### config.mk
export PLATFORM = asap7
export DESIGN_NAME = multicycle_ctrl
export DESIGN_NICKNAME = d
export VERILOG_FILES = /design/src/rtl/mc_ctrl_pkg.sv /design/src/rtl/multicycle_ctrl_mem_wait_timer.sv /design/src/rtl/multicycle_ctrl.sv
export SDC_FILE = /design/constraint.sdc
export NUM_CORES = 1
export LEC_CHECK = 0
export BUFFER_PORTS_ARGS = -buffer_cell BUFx3_ASAP7_75t_R
export CAP_MARGIN = 25
export CORE_AREA = 1 1 11.9 10
export CORNER = BC
export DETAILED_ROUTE_END_ITERATION = 12
export DIE_AREA = 0 0 12.9 11
export PLACE_DENSITY = 0.91
export SETUP_SLACK_MARGIN = 5.0
export SLEW_MARGIN = 30
export SYNTH_ARGS = -nofsm -noshare
export SYNTH_HDL_FRONTEND = slang
export SYNTH_HIERARCHICAL = 1
export SYNTH_MINIMUM_KEEP_SIZE = 0
export SYNTH_SLANG_ARGS = --single-unit
### constraint.sdc
# times in ps, capacitances in fF
create_clock -name clk -period 540 [get_ports clk]
set_input_delay 108 -clock clk [delete_from_list [all_inputs] [get_ports clk]]
set_output_delay 108 -clock clk [all_outputs]
set_load 1 [all_outputs]
### src/rtl/mc_ctrl_pkg.sv
// Shared types for the multi-cycle sequencer.
// State encodings and PC source select codes.
package mc_ctrl_pkg;

    typedef enum logic [2:0] {
        ST_FETCH  = 3'd0,
        ST_DECODE = 3'd1,
        ST_EXEC   = 3'd2,
        ST_MEM    = 3'd3,
        ST_WB     = 3'd4,
        ST_TRAP   = 3'd5,
        ST_ERROR  = 3'd7
    } state_t;

    localparam logic [1:0] PCP4  = 2'd0;
    localparam logic [1:0] BR    = 2'd1;
    localparam logic [1:0] JMP   = 2'd2;
    localparam logic [1:0] ENTRY = 2'd3;

endpackage

### src/rtl/multicycle_ctrl_mem_wait_timer.sv
// Memory wait timer: counts stalled cycles of one access.
// Ports: clk, rst, clr (restart), en (stalled cycle), timeout.
module mem_wait_timer #(
    parameter int TIMEOUT = 16
) (
    input  logic clk,
    input  logic rst,
    input  logic clr,
    input  logic en,
    output logic timeout
);

    localparam int W = $clog2(TIMEOUT + 1);

    logic [W-1:0] count;

    // Fires on the TIMEOUT-th consecutive stalled cycle.
    assign timeout = en && (count == W'(TIMEOUT - 1));

    always_ff @(posedge clk) begin
        if (rst || clr)
            count <= '0;
        else if (en && !timeout)
            count <= count + 1'b1;
    end

endmodule

### src/rtl/multicycle_ctrl.sv
// Multi-cycle sequencer: FETCH/DECODE/EXEC/MEM/WB/TRAP/ERROR.
// Ports: decode flags, mem_ready, int_req in; strobes, state, counters out.
module multicycle_ctrl
    import mc_ctrl_pkg::*;
#(
    parameter int TIMEOUT = 16,
    parameter int CNT_W   = 32
) (
    input  logic             clk,
    input  logic             rst,
    input  logic             isStype,
    input  logic             isRtype,
    input  logic             isItype,
    input  logic             isLw,
    input  logic             isjump,
    input  logic             isbranch,
    input  logic             mem_ready,
    input  logic             int_req,
    output logic             ir_we,
    output logic             pc_we,
    output logic [1:0]       pc_src,
    output logic             rf_we,
    output logic             mem_re,
    output logic             mem_we,
    output logic             mem_addr_sel,
    output logic             int_ack,
    output logic             err,
    output logic [2:0]       state,
    output logic [CNT_W-1:0] instret,
    output logic [CNT_W-1:0] cycles
);

    state_t st, nxt;
    logic   retire;
    logic   waiting;
    logic   tmo;

    assign state   = st;
    assign waiting = (st == ST_FETCH || st == ST_MEM) && !mem_ready;

    // Any non-stalled cycle restarts the count, so each
    // FETCH/MEM entry begins from zero.
    mem_wait_timer #(.TIMEOUT(TIMEOUT)) u_timer (
        .clk     (clk),
        .rst     (rst),
        .clr     (!waiting),
        .en      (waiting),
        .timeout (tmo)
    );

    always_comb begin
        nxt          = st;
        ir_we        = 1'b0;
        pc_we        = 1'b0;
        pc_src       = PCP4;
        rf_we        = 1'b0;
        mem_re       = 1'b0;
        mem_we       = 1'b0;
        mem_addr_sel = 1'b0;
        int_ack      = 1'b0;
        retire       = 1'b0;
        unique case (st)
            ST_FETCH: begin
                mem_re = 1'b1;
                if (mem_ready) begin
                    ir_we = 1'b1;
                    nxt   = ST_DECODE;
                end else if (tmo) begin
                    nxt = ST_ERROR;
                end
            end
            ST_DECODE: nxt = int_req ? ST_TRAP : ST_EXEC;
            ST_EXEC: begin
                if (isjump) begin
                    rf_we  = 1'b1;
                    pc_we  = 1'b1;
                    pc_src = JMP;
                    retire = 1'b1;
                    nxt    = ST_FETCH;
                end else if (isbranch) begin
                    pc_we  = 1'b1;
                    pc_src = BR;
                    retire = 1'b1;
                    nxt    = ST_FETCH;
                end else if (isLw || isStype) begin
                    nxt = ST_MEM;
                end else if (isRtype || isItype) begin
                    nxt = ST_WB;
                end else begin
                    nxt = ST_ERROR;
                end
            end
            ST_MEM: begin
                mem_addr_sel = 1'b1;
                mem_re       = isLw;
                // Load outranks store if both flags are set.
                mem_we       = isStype && !isLw;
                if (mem_ready) begin
                    if (isLw) begin
                        nxt = ST_WB;
                    end else begin
                        pc_we  = 1'b1;
                        retire = 1'b1;
                        nxt    = ST_FETCH;
                    end
                end else if (tmo) begin
                    nxt = ST_ERROR;
                end
            end
            ST_WB: begin
                rf_we  = 1'b1;
                pc_we  = 1'b1;
                retire = 1'b1;
                nxt    = ST_FETCH;
            end
            ST_TRAP: begin
                pc_we   = 1'b1;
                pc_src  = ENTRY;
                int_ack = 1'b1;
                nxt     = ST_FETCH;
            end
            ST_ERROR: nxt = ST_ERROR;
            default:  nxt = ST_ERROR;
        endcase
        if (rst) begin
            ir_we        = 1'b0;
            pc_we        = 1'b0;
            pc_src       = PCP4;
            rf_we        = 1'b0;
            mem_re       = 1'b0;
            mem_we       = 1'b0;
            mem_addr_sel = 1'b0;
            int_ack      = 1'b0;
            retire       = 1'b0;
        end
    end

    always_ff @(posedge clk) begin
        if (rst) begin
            st      <= ST_FETCH;
            err     <= 1'b0;
            instret <= '0;
            cycles  <= '0;
        end else begin
            st     <= nxt;
            err    <= err || (nxt == ST_ERROR);
            cycles <= cycles + 1'b1;
            if (retire)
                instret <= instret + 1'b1;
        end
    end

endmodule

### asap7_excerpts/config.mk
# Some lines of asap7/config.mk
# The design's config.mk overrides what is set with ?=.
export DONT_USE_CELLS          = *x1p*_ASAP7* *xp*_ASAP7*
export DONT_USE_CELLS          += SDF* ICG*
export PLACE_DENSITY ?= 0.60
export MIN_ROUTING_LAYER       ?= M2
export MIN_CLK_ROUTING_LAYER   ?= M4
export MAX_ROUTING_LAYER       ?= M7
### asap7_excerpts/tech.lef
# Some lines of asap7/lef/asap7_tech_1x_201209.lef
LAYER M1
  TYPE ROUTING ;
  DIRECTION VERTICAL ;
  PITCH 0.036 ;
  WIDTH 0.018 ;
END M1
LAYER M2
  TYPE ROUTING ;
  DIRECTION HORIZONTAL ;
  WIDTH 0.018 ;
  PITCH 0.045 0.036 ;
END M2
LAYER M3
  TYPE ROUTING ;
  DIRECTION VERTICAL ;
  PITCH 0.036 ;
  WIDTH 0.018 ;
END M3
LAYER M4
  TYPE ROUTING ;
  DIRECTION HORIZONTAL ;
  PITCH 0.048 ;
  WIDTH 0.024 ;
END M4
LAYER M5
  TYPE ROUTING ;
  DIRECTION VERTICAL ;
  PITCH 0.048 ;
  WIDTH 0.024 ;
END M5
LAYER M6
  TYPE ROUTING ;
  DIRECTION HORIZONTAL ;
  PITCH 0.064 ;
  WIDTH 0.032 ;
END M6
LAYER M7
  TYPE ROUTING ;
  DIRECTION VERTICAL ;
  PITCH 0.064 ;
  WIDTH 0.032 ;
  TYPE ROUTING ;
  DIRECTION VERTICAL ;
END M7
# Some lines of asap7/lef/asap7sc7p5t_28_R_1x_220121a.lef
SITE asap7sc7p5t
  CLASS CORE ;
  SIZE 0.054 BY 0.270 ;
END asap7sc7p5t
### asap7_excerpts/setRC.tcl
# Some lines of asap7/setRC.tcl
# kohm/um and fF/um, for estimates until the routed wires are extracted.
set_layer_rc -layer M2 -resistance 4.62311E-02 -capacitance 1.84542E-01
set_layer_rc -layer M3 -resistance 3.63251E-02 -capacitance 1.53955E-01
set_layer_rc -layer M4 -resistance 2.03083E-02 -capacitance 1.89434E-01
set_layer_rc -layer M5 -resistance 1.93005E-02 -capacitance 1.71593E-01
set_layer_rc -layer M6 -resistance 1.18619E-02 -capacitance 1.76146E-01
set_layer_rc -layer M7 -resistance 1.25311E-02 -capacitance 1.47030E-01
set_wire_rc -signal -resistance 3.23151E-02 -capacitance 1.73323E-01
set_wire_rc -clock -resistance 5.13971E-02 -capacitance 1.44549E-01
### asap7_excerpts/cells.lib
/* Parts of the Liberty data used for synthesis and timing (excerpt, values as in the source).
   Cells: for some kinds of gate, the type with the most instances after synthesis (run 1). Some
   cells of the worst setup path after synthesis (run 1) are included. Delay tables are given for
   some arcs of that path, cut to the rows and columns near its slews and loads. Further tables are
   examples, with their first few index points only. All files have the units and conditions of the
   first. Everything else is left out. */
/* asap7/lib/NLDM/asap7sc7p5t_INVBUF_RVT_FF_nldm_220122.lib.gz */
library (asap7sc7p5t_INVBUF_RVT_FF_nldm_211120) {
  delay_model : table_lookup;
  capacitive_load_unit (1,ff);
  leakage_power_unit : "1pW";
  time_unit : "1ps";
  voltage_unit : "1V";
  nom_temperature : 0;
  nom_voltage : 0.77;
  operating_conditions (PVT_0P77V_0C) {
    process : 1;
    temperature : 0;
    voltage : 0.77;
  }
  lu_table_template (delay_template_7x7_x1) {
    variable_1 : input_net_transition;
    variable_2 : total_output_net_capacitance;
  }
  cell (BUFx2_ASAP7_75t_R) {
    area : 0.0729;
    pin (Y) {
      direction : output;
      function : "A";
      timing () {
        related_pin : "A";
        timing_sense : positive_unate;
        timing_type : combinational;
        cell_fall (delay_template_7x7_x1) {
          index_1 ("5, 10, 20");
          index_2 ("5.76, 11.52");
          values ( \
            "19.421, 26.363", \
            "21.0313, 27.9712", \
            "24.1683, 31.066" \
          );
        }
      }
    }
    pin (A) {
      direction : input;
      capacitance : 0.577042;
      rise_capacitance : 0.577042;
      fall_capacitance : 0.576706;
    }
  }
  cell (BUFx5_ASAP7_75t_R) {
    area : 0.11664;
    pin (Y) {
      direction : output;
      function : "A";
      timing () {
        related_pin : "A";
        timing_sense : positive_unate;
        timing_type : combinational;
        cell_rise (delay_template_7x7_x1) {
          index_1 ("5, 10");
          index_2 ("5.76, 11.52");
          values ( \
            "17.526, 21.1881", \
            "19.0056, 22.6692" \
          );
        }
      }
    }
    pin (A) {
      direction : input;
      capacitance : 0.6936;
      rise_capacitance : 0.693346;
      fall_capacitance : 0.6936;
    }
  }
  cell (INVx1_ASAP7_75t_R) {
    area : 0.04374;
    leakage_power () {
      value : 32.6162;
    }
    pin (Y) {
      direction : output;
      function : "!A";
    }
    pin (A) {
      direction : input;
      capacitance : 0.683716;
      rise_capacitance : 0.683678;
      fall_capacitance : 0.683716;
    }
  }
}
/* asap7/lib/NLDM/asap7sc7p5t_SIMPLE_RVT_FF_nldm_211120.lib.gz */
library (asap7sc7p5t_SIMPLE_RVT_FF_nldm_250407) {
  lu_table_template (delay_template_7x7) {
    variable_1 : input_net_transition;
    variable_2 : total_output_net_capacitance;
  }
  cell (AND2x2_ASAP7_75t_R) {
    area : 0.08748;
    pin (Y) {
      direction : output;
      function : "(A * B)";
      timing () {
        related_pin : "A";
        timing_sense : positive_unate;
        timing_type : combinational;
        cell_fall (delay_template_7x7) {
          index_1 ("10, 20, 40");
          index_2 ("1.44, 2.88, 5.76");
          values ( \
            "16.4898, 18.7461, 22.5859", \
            "19.8157, 22.0731, 25.917", \
            "25.0816, 27.4386, 31.3662" \
          );
        }
      }
    }
    pin (A) {
      direction : input;
      capacitance : 0.565527;
      rise_capacitance : 0.565527;
      fall_capacitance : 0.554236;
    }
    pin (B) {
      direction : input;
      capacitance : 0.577011;
      rise_capacitance : 0.576139;
      fall_capacitance : 0.577011;
    }
  }
  cell (AND3x1_ASAP7_75t_R) {
    area : 0.08748;
    cell_leakage_power : 64.4823;
    leakage_power () {
      value : 64.4823;
    }
    pin (Y) {
      direction : output;
      function : "(A * B * C)";
    }
    pin (A) {
      direction : input;
      capacitance : 0.653322;
      rise_capacitance : 0.652422;
      fall_capacitance : 0.653322;
    }
    pin (B) {
      direction : input;
      capacitance : 0.612447;
      rise_capacitance : 0.612447;
      fall_capacitance : 0.601276;
    }
    pin (C) {
      direction : input;
      capacitance : 0.645417;
      rise_capacitance : 0.645417;
      fall_capacitance : 0.633478;
    }
  }
  cell (NOR2x1_ASAP7_75t_R) {
    area : 0.08748;
    pin (Y) {
      direction : output;
      function : "(!A * !B)";
      timing () {
        related_pin : "B";
        timing_sense : negative_unate;
        timing_type : combinational;
        cell_fall (delay_template_7x7) {
          index_1 ("10, 20, 40");
          index_2 ("0.72, 1.44, 2.88");
          values ( \
            "7.09374, 9.07232, 12.5792", \
            "8.81029, 11.4265, 15.6103", \
            "11.1162, 14.5169, 20.0074" \
          );
        }
      }
    }
    pin (A) {
      direction : input;
      capacitance : 1.08944;
      rise_capacitance : 1.05275;
      fall_capacitance : 1.08944;
    }
    pin (B) {
      direction : input;
      capacitance : 1.10419;
      rise_capacitance : 1.10419;
      fall_capacitance : 1.10223;
    }
  }
  cell (OR3x1_ASAP7_75t_R) {
    area : 0.08748;
    cell_leakage_power : 72.8067;
    leakage_power () {
      value : 72.8067;
    }
    pin (Y) {
      direction : output;
      function : "(A) + (B) + (C)";
      timing () {
        related_pin : "C";
        timing_sense : positive_unate;
        timing_type : combinational;
        cell_fall (delay_template_7x7) {
          index_1 ("20, 40");
          index_2 ("0.72, 1.44, 2.88");
          values ( \
            "22.3352, 24.8895, 29.1497", \
            "24.8863, 27.5249, 31.9081" \
          );
        }
      }
    }
    pin (A) {
      direction : input;
      capacitance : 0.653695;
      rise_capacitance : 0.653695;
      fall_capacitance : 0.652467;
    }
    pin (B) {
      direction : input;
      capacitance : 0.613187;
      rise_capacitance : 0.60146;
      fall_capacitance : 0.613187;
    }
    pin (C) {
      direction : input;
      capacitance : 0.646268;
      rise_capacitance : 0.633163;
      fall_capacitance : 0.646268;
    }
  }
}
/* asap7/lib/NLDM/asap7sc7p5t_SEQ_RVT_FF_nldm_220123.lib */
library (asap7sc7p5t_SEQ_RVT_FF_nldm_220123) {
  power_lut_template (passive_power_template_7x1) {
    variable_1 : input_transition_time;
  }
  cell (DFFHQNx1_ASAP7_75t_R) {
    area : 0.2916;
    leakage_power () {
      value : 150.698;
    }
    pin (QN) {
      direction : output;
      function : "IQN";
    }
    pin (CLK) {
      direction : input;
      capacitance : 0.52201;
      rise_capacitance : 0.517449;
      fall_capacitance : 0.52201;
      internal_power () {
        when : "(!D * !QN)";
        fall_power (passive_power_template_7x1) {
          index_1 ("5, 10, 20");
          values ( \
            "0.729938, 0.724046, 0.718802" \
          );
        }
      }
    }
    pin (D) {
      direction : input;
      capacitance : 0.62135;
      rise_capacitance : 0.62135;
      fall_capacitance : 0.619256;
    }
    ff (IQN,IQNN) {
      clocked_on : "CLK";
      next_state : "!D";
    }
  }
}
Use of the excerpt's cells after synthesis (run 1)
{ "synth_cell_usage": {"columns": ["cell_type", "n", "total_area_um2"], "rows": [
  ["INVx1", 85, 3.718],
  ["DFFHQNx1", 73, 21.287],
  ["AND3x1", 34, 2.974],
  ["AND2x2", 24, 2.100],
  ["OR3x1", 23, 2.012],
  ["NOR2x1", 16, 1.400],
  ["BUFx2", 14, 1.021],
  ["BUFx5", 1, 0.117],
  ["other types (30)", 186, 21.156],
  ["all cells", 456, 55.783]
]} }

Cell delays on the worst setup path before layout (run 1)
Ideal clock, no wire load.
{ "synth_path_start": {"path_type": "input -> output", "input_arrival_ps": 108.0} }
{ "synth_path_arcs": {"columns": ["cell_type", "pins", "edge_in_out", "input_slew_ps", "load_cap_fF", "arc_delay_ps"], "rows": [
  ["BUFx5", "A to Y", "rise to rise", 0.0, 9.92, 18.7],
  ["NOR2x1", "B to Y", "rise to fall", 16.7, 1.19, 9.8],
  ["AND2x2", "A to Y", "fall to fall", 13.9, 3.88, 21.4],
  ["BUFx2", "A to Y", "fall to fall", 13.1, 7.56, 24.2],
  ["OR3x1", "C to Y", "fall to fall", 21.7, 1.00, 23.5]
]} }
{ "synth_capture": {"arrival_time_ps": 205.6, "required_ps": 432.0, "slack_ps": 226.4} }

==> impl_metrics.yaml, run 1 <==
outcome:
  status: "completed"
place:
  gp_congestion: 0.545
  io_buffers: 86
  place_ws_ps: 175
  dpl-instance-area_sq_um: 63.7
  dp_cells: 590
  dp_hpwl_um: 815
clock_tree:
  hold_buffers: 0
  cts.clk_slew.worst_paths_ps: 18
  cts_setup_buffers: 0
  cts_max_level: 3
  insertion_delay_ps: 47
  clock_sinks: 73
  cts_root_buf: "BUFx4"
  post_cts_resized: 0
  cts_buffer_depth: 2
  numCtsBuffers: 9
  cts_tree: "built"
timing:
  period_share: 0.708
  finClkSkew_ps: 3.10
  maxSlewViolCount: 0
  final-setup-viol-count: 0
  final.setup.tns_ps: 0
  whs_ps: 42.6
  rsz0062_at_grt: "no"
  worstMarginPinSlew_ps: 144
  relSlewSlack: 0.549
  max_freq_mhz: 2620
  period_minus_slack_ps: 382
  worst_slack_ps: 158
  hold_viol: 0
drt:
  drt_wl_total_um: 1080
  drt.antenna.violating_nets: 0
  routed-via-count: 4257
  firstDrtPassIters: 3
  drtIter0Drc: 105
  drc: 0
  viasPerCell: 7.02
  wl_per_cell_um: 1.78
worst_setup_path:
  worst-path-buf-inv: 4
  crit_path_cell_trace: "BUFx3 -> INVx1 -> BUFx3 -> AND3x1 -> BUFx3"
  crit_top_cell: "BUFx3"
  cp-start-kind: "primary input"
  critical-path-slowest-cell: "BUFx3"
  crit_family: "buffers and inverters"
  cp_data_required_time_ps: 432
  endpoint_kind: "output pin"
  slowest_delay_ps: 35
  worstSetupPathType: "in -> out"
  cp.arrival_ps: 274
  crit_fanout: 56
yosys:
  yosysWarningCount: 33
  netlist_area_sq_um: 55.8
  synthCells: 456
  ys_ff_latch: 73
  synthFlopType: "DFFHQNx1"
  syn_area_per_cell_sq_um: 0.122
  yosysSeqAreaShare: 0.382
  synth_top_area_cell: "DFFHQNx1"
  async_flop_share: 0
  yosysUniqueCellTypes: 38
  yosysTopAreaCellShare: 0.382
  ys_top_cells_by_area: "DFFHQNx1, INVx1, AND3x1"
  synth_fp_nets: 466
die:
  ios: 87
  placeableCoreArea_sq_um: 96.7
  start_util: 0.577
  die_area_sq_um: 142
  die_w_um: 12.9
  rows: 33
  die_height_um: 11
grt:
  grt_max_degree: 57
  grtUsageTotal: 0.0920
  grt_pass1_vias: 4028
  grt_overflow: 0
  grt_pass1_wl_um: 1760
final_layout:
  diodes: 0
  postLayoutCellArea_sq_um: 65.6
  nets: 545
  seq_area_sq_um: 21.3
  nFillCells: 491
  drive_gt1_frac: 0.374
  utilization: 0.678
  fin_cells: 606
  multi_input_area_sq_um: 29.1
  area_growth_pct: 17.6
power:
  power.density_nw_per_um2: 5990
  leakage_nw: 44.4
  max-vdd-ir-drop_mv: 2.18
  total_power_mw: 0.393
job:
  maxCapViolations: 0
hold_path:
  hp-class: "reg -> reg"
path summary, 6_finish.rpt:
kind                                                     from                       endpoint  slack [ps]  cells after the start
worst min register to register  u_timer/count[3]$_SDFFE_PP0P_  u_timer/count[3]$_SDFFE_PP0P_          43                      1
worst max register to register           cycles[0]$_SDFF_PP0_          cycles[24]$_SDFF_PP0_         262                      6
worst max-delay path                                      rst                         mem_re         158                      5
worst min-delay path            u_timer/count[3]$_SDFFE_PP0P_  u_timer/count[3]$_SDFFE_PP0P_          43                      1
cells in the final DEF, fill, tap and decap left out, types with 6 or more instances in the layout:
master / instances
OAI21x1: 20
AND3x1: 34
BUFx3: 87
BUFx4: 9
NOR2x1: 16
OA211x2: 17
XNOR2x2: 11
AND2x2: 24
AOI21x1: 7
OR3x1: 23
DFFHQNx1: 73
OA21x2: 19
OR4x1: 17
NAND2x1: 19
OR2x2: 10
INVx1: 85
OR5x1: 6
AND4x1: 6
AO21x1: 13
registers in the layout, summed over array words and instances (netlist names):
name / count
u_timer/count: 5
state: 3
instret: 32
cycles: 32
err: 1
layout make-up:
| cell class | count | area share |
|---|---|---|
| Sequential cell | 73 | 0.325 |
| Clock buffer | 11 | 0.0218 |
| Inverter | 86 | 0.0578 |
| Clock inverter | 5 | 0.00667 |
| Tap cell | 66 | 0.0293 |
| Multi-Input combinational cell | 278 | 0.444 |
| Timing Repair Buffer | 87 | 0.116 |
cell families after synthesis:
kind of cell | count (synthesis) | synth area share
buffers and inverters | 105 | 0.0967
flip-flops | 73 | 0.382
XOR/XNOR | 16 | 0.0468
AND/OR/NAND/NOR | 179 | 0.307
AO/OA/AOI/OAI | 83 | 0.168
power by group:
group	leakage [nW]	switching [mW]	internal, mW	total [mW]
registers	12.0	0.00361	0.205	0.209
logic	30.9	0.0157	0.0146	0.0303
clock network	1.51	0.0805	0.0729	0.153
total	44.4	0.0999	0.293	0.393
layer usage:
| layer | share of wire | routed length (um) | GRT usage |
|---|---|---|---|
| M4 | 0.13 | 144 | 0.0438 |
| M3 | 0.47 | 511 | 0.181 |
| M7 | 0 | 0 | 0 |
| M6 | 0 | 0 | 0 |
| M2 | 0.37 | 393 | 0.203 |
| M5 | 0.025 | 27 | 0.0214 |
cells in the mapped netlist (2+ instances only):
cell and n:
INVx1 85, DFFHQNx1 73, AND3x1 34, AND2x2 24, OR3x1 23, OAI21x1 20
NAND2x1 19, OA21x2 19, OA211x2 17, OR4x1 17, NOR2x1 16, BUFx2 14
AO21x1 13, XNOR2x2 11, OR2x2 10, AOI21x1 7, AND4x1 6, OR5x1 6
AND5x1 5, AOI211x1 5, NOR3x1 5, OR3x2 4, XNOR2x1 3, AND3x2 2
BUFx3 2, BUFx6f 2, OR4x2 2, XOR2x2 2
No activity file was read; power rests on OpenSTA's default activity.
==> run 2: changes to the inputs <==
--- a/config.mk
+++ b/config.mk
@@ -5,13 +5,14 @@
 export SDC_FILE = /design/constraint.sdc
 export NUM_CORES = 1
 export LEC_CHECK = 0
+export ABC_AREA = 1
 export BUFFER_PORTS_ARGS = -buffer_cell BUFx3_ASAP7_75t_R
 export CAP_MARGIN = 25
-export CORE_AREA = 1 1 11.9 10
+export CORE_AREA = 1 1 12.8 10.6
 export CORNER = BC
 export DETAILED_ROUTE_END_ITERATION = 12
-export DIE_AREA = 0 0 12.9 11
-export PLACE_DENSITY = 0.91
+export DIE_AREA = 0 0 13.8 11.6
+export PLACE_DENSITY = 0.87
 export SETUP_SLACK_MARGIN = 5.0
 export SLEW_MARGIN = 30
 export SYNTH_ARGS = -nofsm -noshare
==> constraint.sdc (replaced) <==
# times in ps, capacitances in fF
create_clock -name clk -period 370 [get_ports clk]
set_input_delay 74 -clock clk [delete_from_list [all_inputs] [get_ports clk]]
set_output_delay 74 -clock clk [all_outputs]
set_load 1 [all_outputs]
==> impl_metrics.yaml, run 2 <==
job:
  maxCapViolations: 0
worst_setup_path:
  slowest_delay_ps: 68
  r2r_end: "instret[6]$_SDFFE_PP0P_"
  r2r.worst_path.cells: 9
  crit_fanout: 12
  critical-path-slowest-cell: "DFFHQNx1"
  cp_data_required_time_ps: 296
  cp-start-kind: "flip-flop"
  crit_path_cell_trace: "INVx6 -> NAND3x1 -> OAI21x1 -> OAI21x1 -> NAND2x1 -> BUFx3"
  crit_top_cell: "OAI21x1"
  cp.arrival_ps: 236
  endpoint_kind: "output pin"
  worst-path-buf-inv: 2
  ff2ff_setup_slack_ps: 109
  worstSetupPathType: "reg -> out"
  r2r_start: "state[1]$_SDFF_PP0_"
  cp_num_cells: 6
  crit_family: "flip-flops"
outcome:
  status: "completed"
hold_path:
  holdPathEnd: "u_timer/count[4]$_SDFFE_PP0P_"
  hp-class: "reg -> reg"
  min_path_cells: 1
  hp-start: "u_timer/count[4]$_SDFFE_PP0P_"
power:
  seqPwrFrac: 0.561
  switching_share: 0.245
  max-vdd-ir-drop_mv: 2.43
  power.internal_mw: 0.412
  power_switching_mw: 0.133
  share_comb_of_total_power: 0.100
  leakage_nw: 44.7
  p_clk_frac: 0.339
  power.density_nw_per_um2: 7620
grt:
  grt_overflow: 0
  grtUsageTotal: 0.0896
  grt_max_degree: 32
  grt_pass1_vias: 4438
  grt_pass1_wl_um: 1920
final_layout:
  mostFrequentLayoutCell: "INVx1"
  nets: 619
  layout_common_cells: "INVx1, BUFx3, DFFHQNx1, NOR2x1, AND3x1"
  area_growth_pct: 16.3
  diodes: 0
  top_regs: "cycles (32), instret (32), u_timer/count (5)"
  fin_cells: 681
  postLayoutCellArea_sq_um: 71.6
  drive_gt1_frac: 0.286
clock_tree:
  cts_buffer_depth: 2
  post_cts_resized: 0
  cts_root_buf: "BUFx4"
  cts_max_level: 3
  hold_buffers: 0
  cts_tree: "built"
  cts_setup_buffers: 0
  clock_sinks: 73
  insertion_delay_ps: 47
  numCtsBuffers: 9
  cts.clk_slew.worst_paths_ps: 16
yosys:
  ys_top_cells_by_area: "DFFHQNx1, NOR2x1, AND3x1"
  netlist_top_cells_count: "INVx1, DFFHQNx1, NOR2x1, AND3x1, NAND2x1"
  yosysTopAreaCellShare: 0.346
  yosysMostFrequentCell: "INVx1"
  synthFlopType: "DFFHQNx1"
  async_flop_share: 0
  synthCells: 522
  synth_comb_area_leader: "simple AND/OR/NAND/NOR gates"
  synth_top_area_cell: "DFFHQNx1"
  synthSimpleGateAreaFrac: 0.379
  syn_area_per_cell_sq_um: 0.118
  yosysWarningCount: 33
  yosysSeqAreaShare: 0.346
  netlist_area_sq_um: 61.6
  synth_compound_area_frac: 0.175
  synthAdderAreaFrac: 0
  synthXorXnorAreaFrac: 0.00260
  yosysUniqueCellTypes: 34
  ys_ff_latch: 73
  synth_fp_nets: 532
die:
  start_util: 0.554
  placeableCoreArea_sq_um: 111
  die_w_um: 13.8
  die_area_sq_um: 160
  die_height_um: 11.6
  ios: 87
  rows: 35
timing:
  hold_viol: 0
  whs_ps: 38.7
  final-setup-viol-count: 0
  max_freq_mhz: 3220
  period_minus_slack_ps: 310
  relSlewSlack: 0.698
  rsz0062_at_grt: "no"
  worstMarginPinSlew_ps: 96.6
  final.setup.tns_ps: 0
  period_share: 0.839
  finClkSkew_ps: 3.20
  maxSlewViolCount: 0
place:
  dp_cells: 668
  dp_hpwl_um: 912
  io_buffers: 86
  gp_congestion: 0.551
  dpl-instance-area_sq_um: 70.2
drt:
  routed-via-count: 4464
  viasPerCell: 6.56
  firstDrtPassIters: 4
  drtIter0Drc: 68
  drt.antenna.violating_nets: 0
  wl_per_cell_um: 1.65
  drt_wl_total_um: 1120
  drc: 0
## run 2: cell types whose count changed in the layout (fill, tap and decap cells not counted), sizes merged, moves of 10 or more
cell,change
NOR2,+51
AOI21,+17
INV,+16
XNOR2,-14
OR3,-27
NAND3,+11
OR2,-10
AND3,+15
AO21,+11
OA211,-16
OR4,-16
NAND2,+33
## run 2: logic make-up after synthesis
family,after synthesis
compound gates,98
xor+xnor,1
buf+inv,120
flops,73
simple gates,230
## run 2: worst max path at each step
| stage | startpoint | endpoint | slack [ps] |
|---|---|---|---|
| after floorplan | rst | pc_src[1] | 140 |
| final | state[1]$_SDFF_PP0_ | pc_we | 60 |
| after global routing | state[1]$_SDFF_PP0_ | pc_we | 48 |
| after detailed placement | rst | pc_we | 89 |
| after global placement | rst | pc_we | 92 |
| after CTS | state[1]$_SDFF_PP0_ | pc_we | 59 |
## run 2: power groups by stage
stage               sequential, mW  clock (mW)  combinational, mW
floorplan                    0.314           0             0.0457
global route                 0.306       0.197             0.0571
global placement             0.317           0             0.0538
CTS                          0.306       0.188             0.0546
detailed placement           0.317           0             0.0544
finish                       0.306       0.185             0.0545
## run 2: metrics by stage
stage                     worst slack [ps]  total power, mW  utilization
after floorplan                        140            0.360            -
after global placement                91.8            0.370        0.631
after detailed placement              88.9            0.371        0.631
after CTS                             59.2            0.549        0.644
after global routing                  48.2            0.560        0.644
final                                 59.5            0.546        0.644
## run 2: layer usage
metal | routed length, um | vias up | track usage
M1 | - | 1834 | -
M2 | 435 | 2348 | 0.193
M3 | 545 | 233 | 0.182
M4 | 108 | 49 | 0.0392
M5 | 33 | 0 | 0.0229
M6 | 0 | 0 | 0
M7 | 0 | - | 0
## run 2: area by class of cell
class,count,area (sq um)
inverter,107,4.88
multi-input combinational,329,34.2
clock buffer,13,1.41
timing repair buffer,89,7.79
tap,70,2.04
sequential,73,21.3
fill,557,39.6
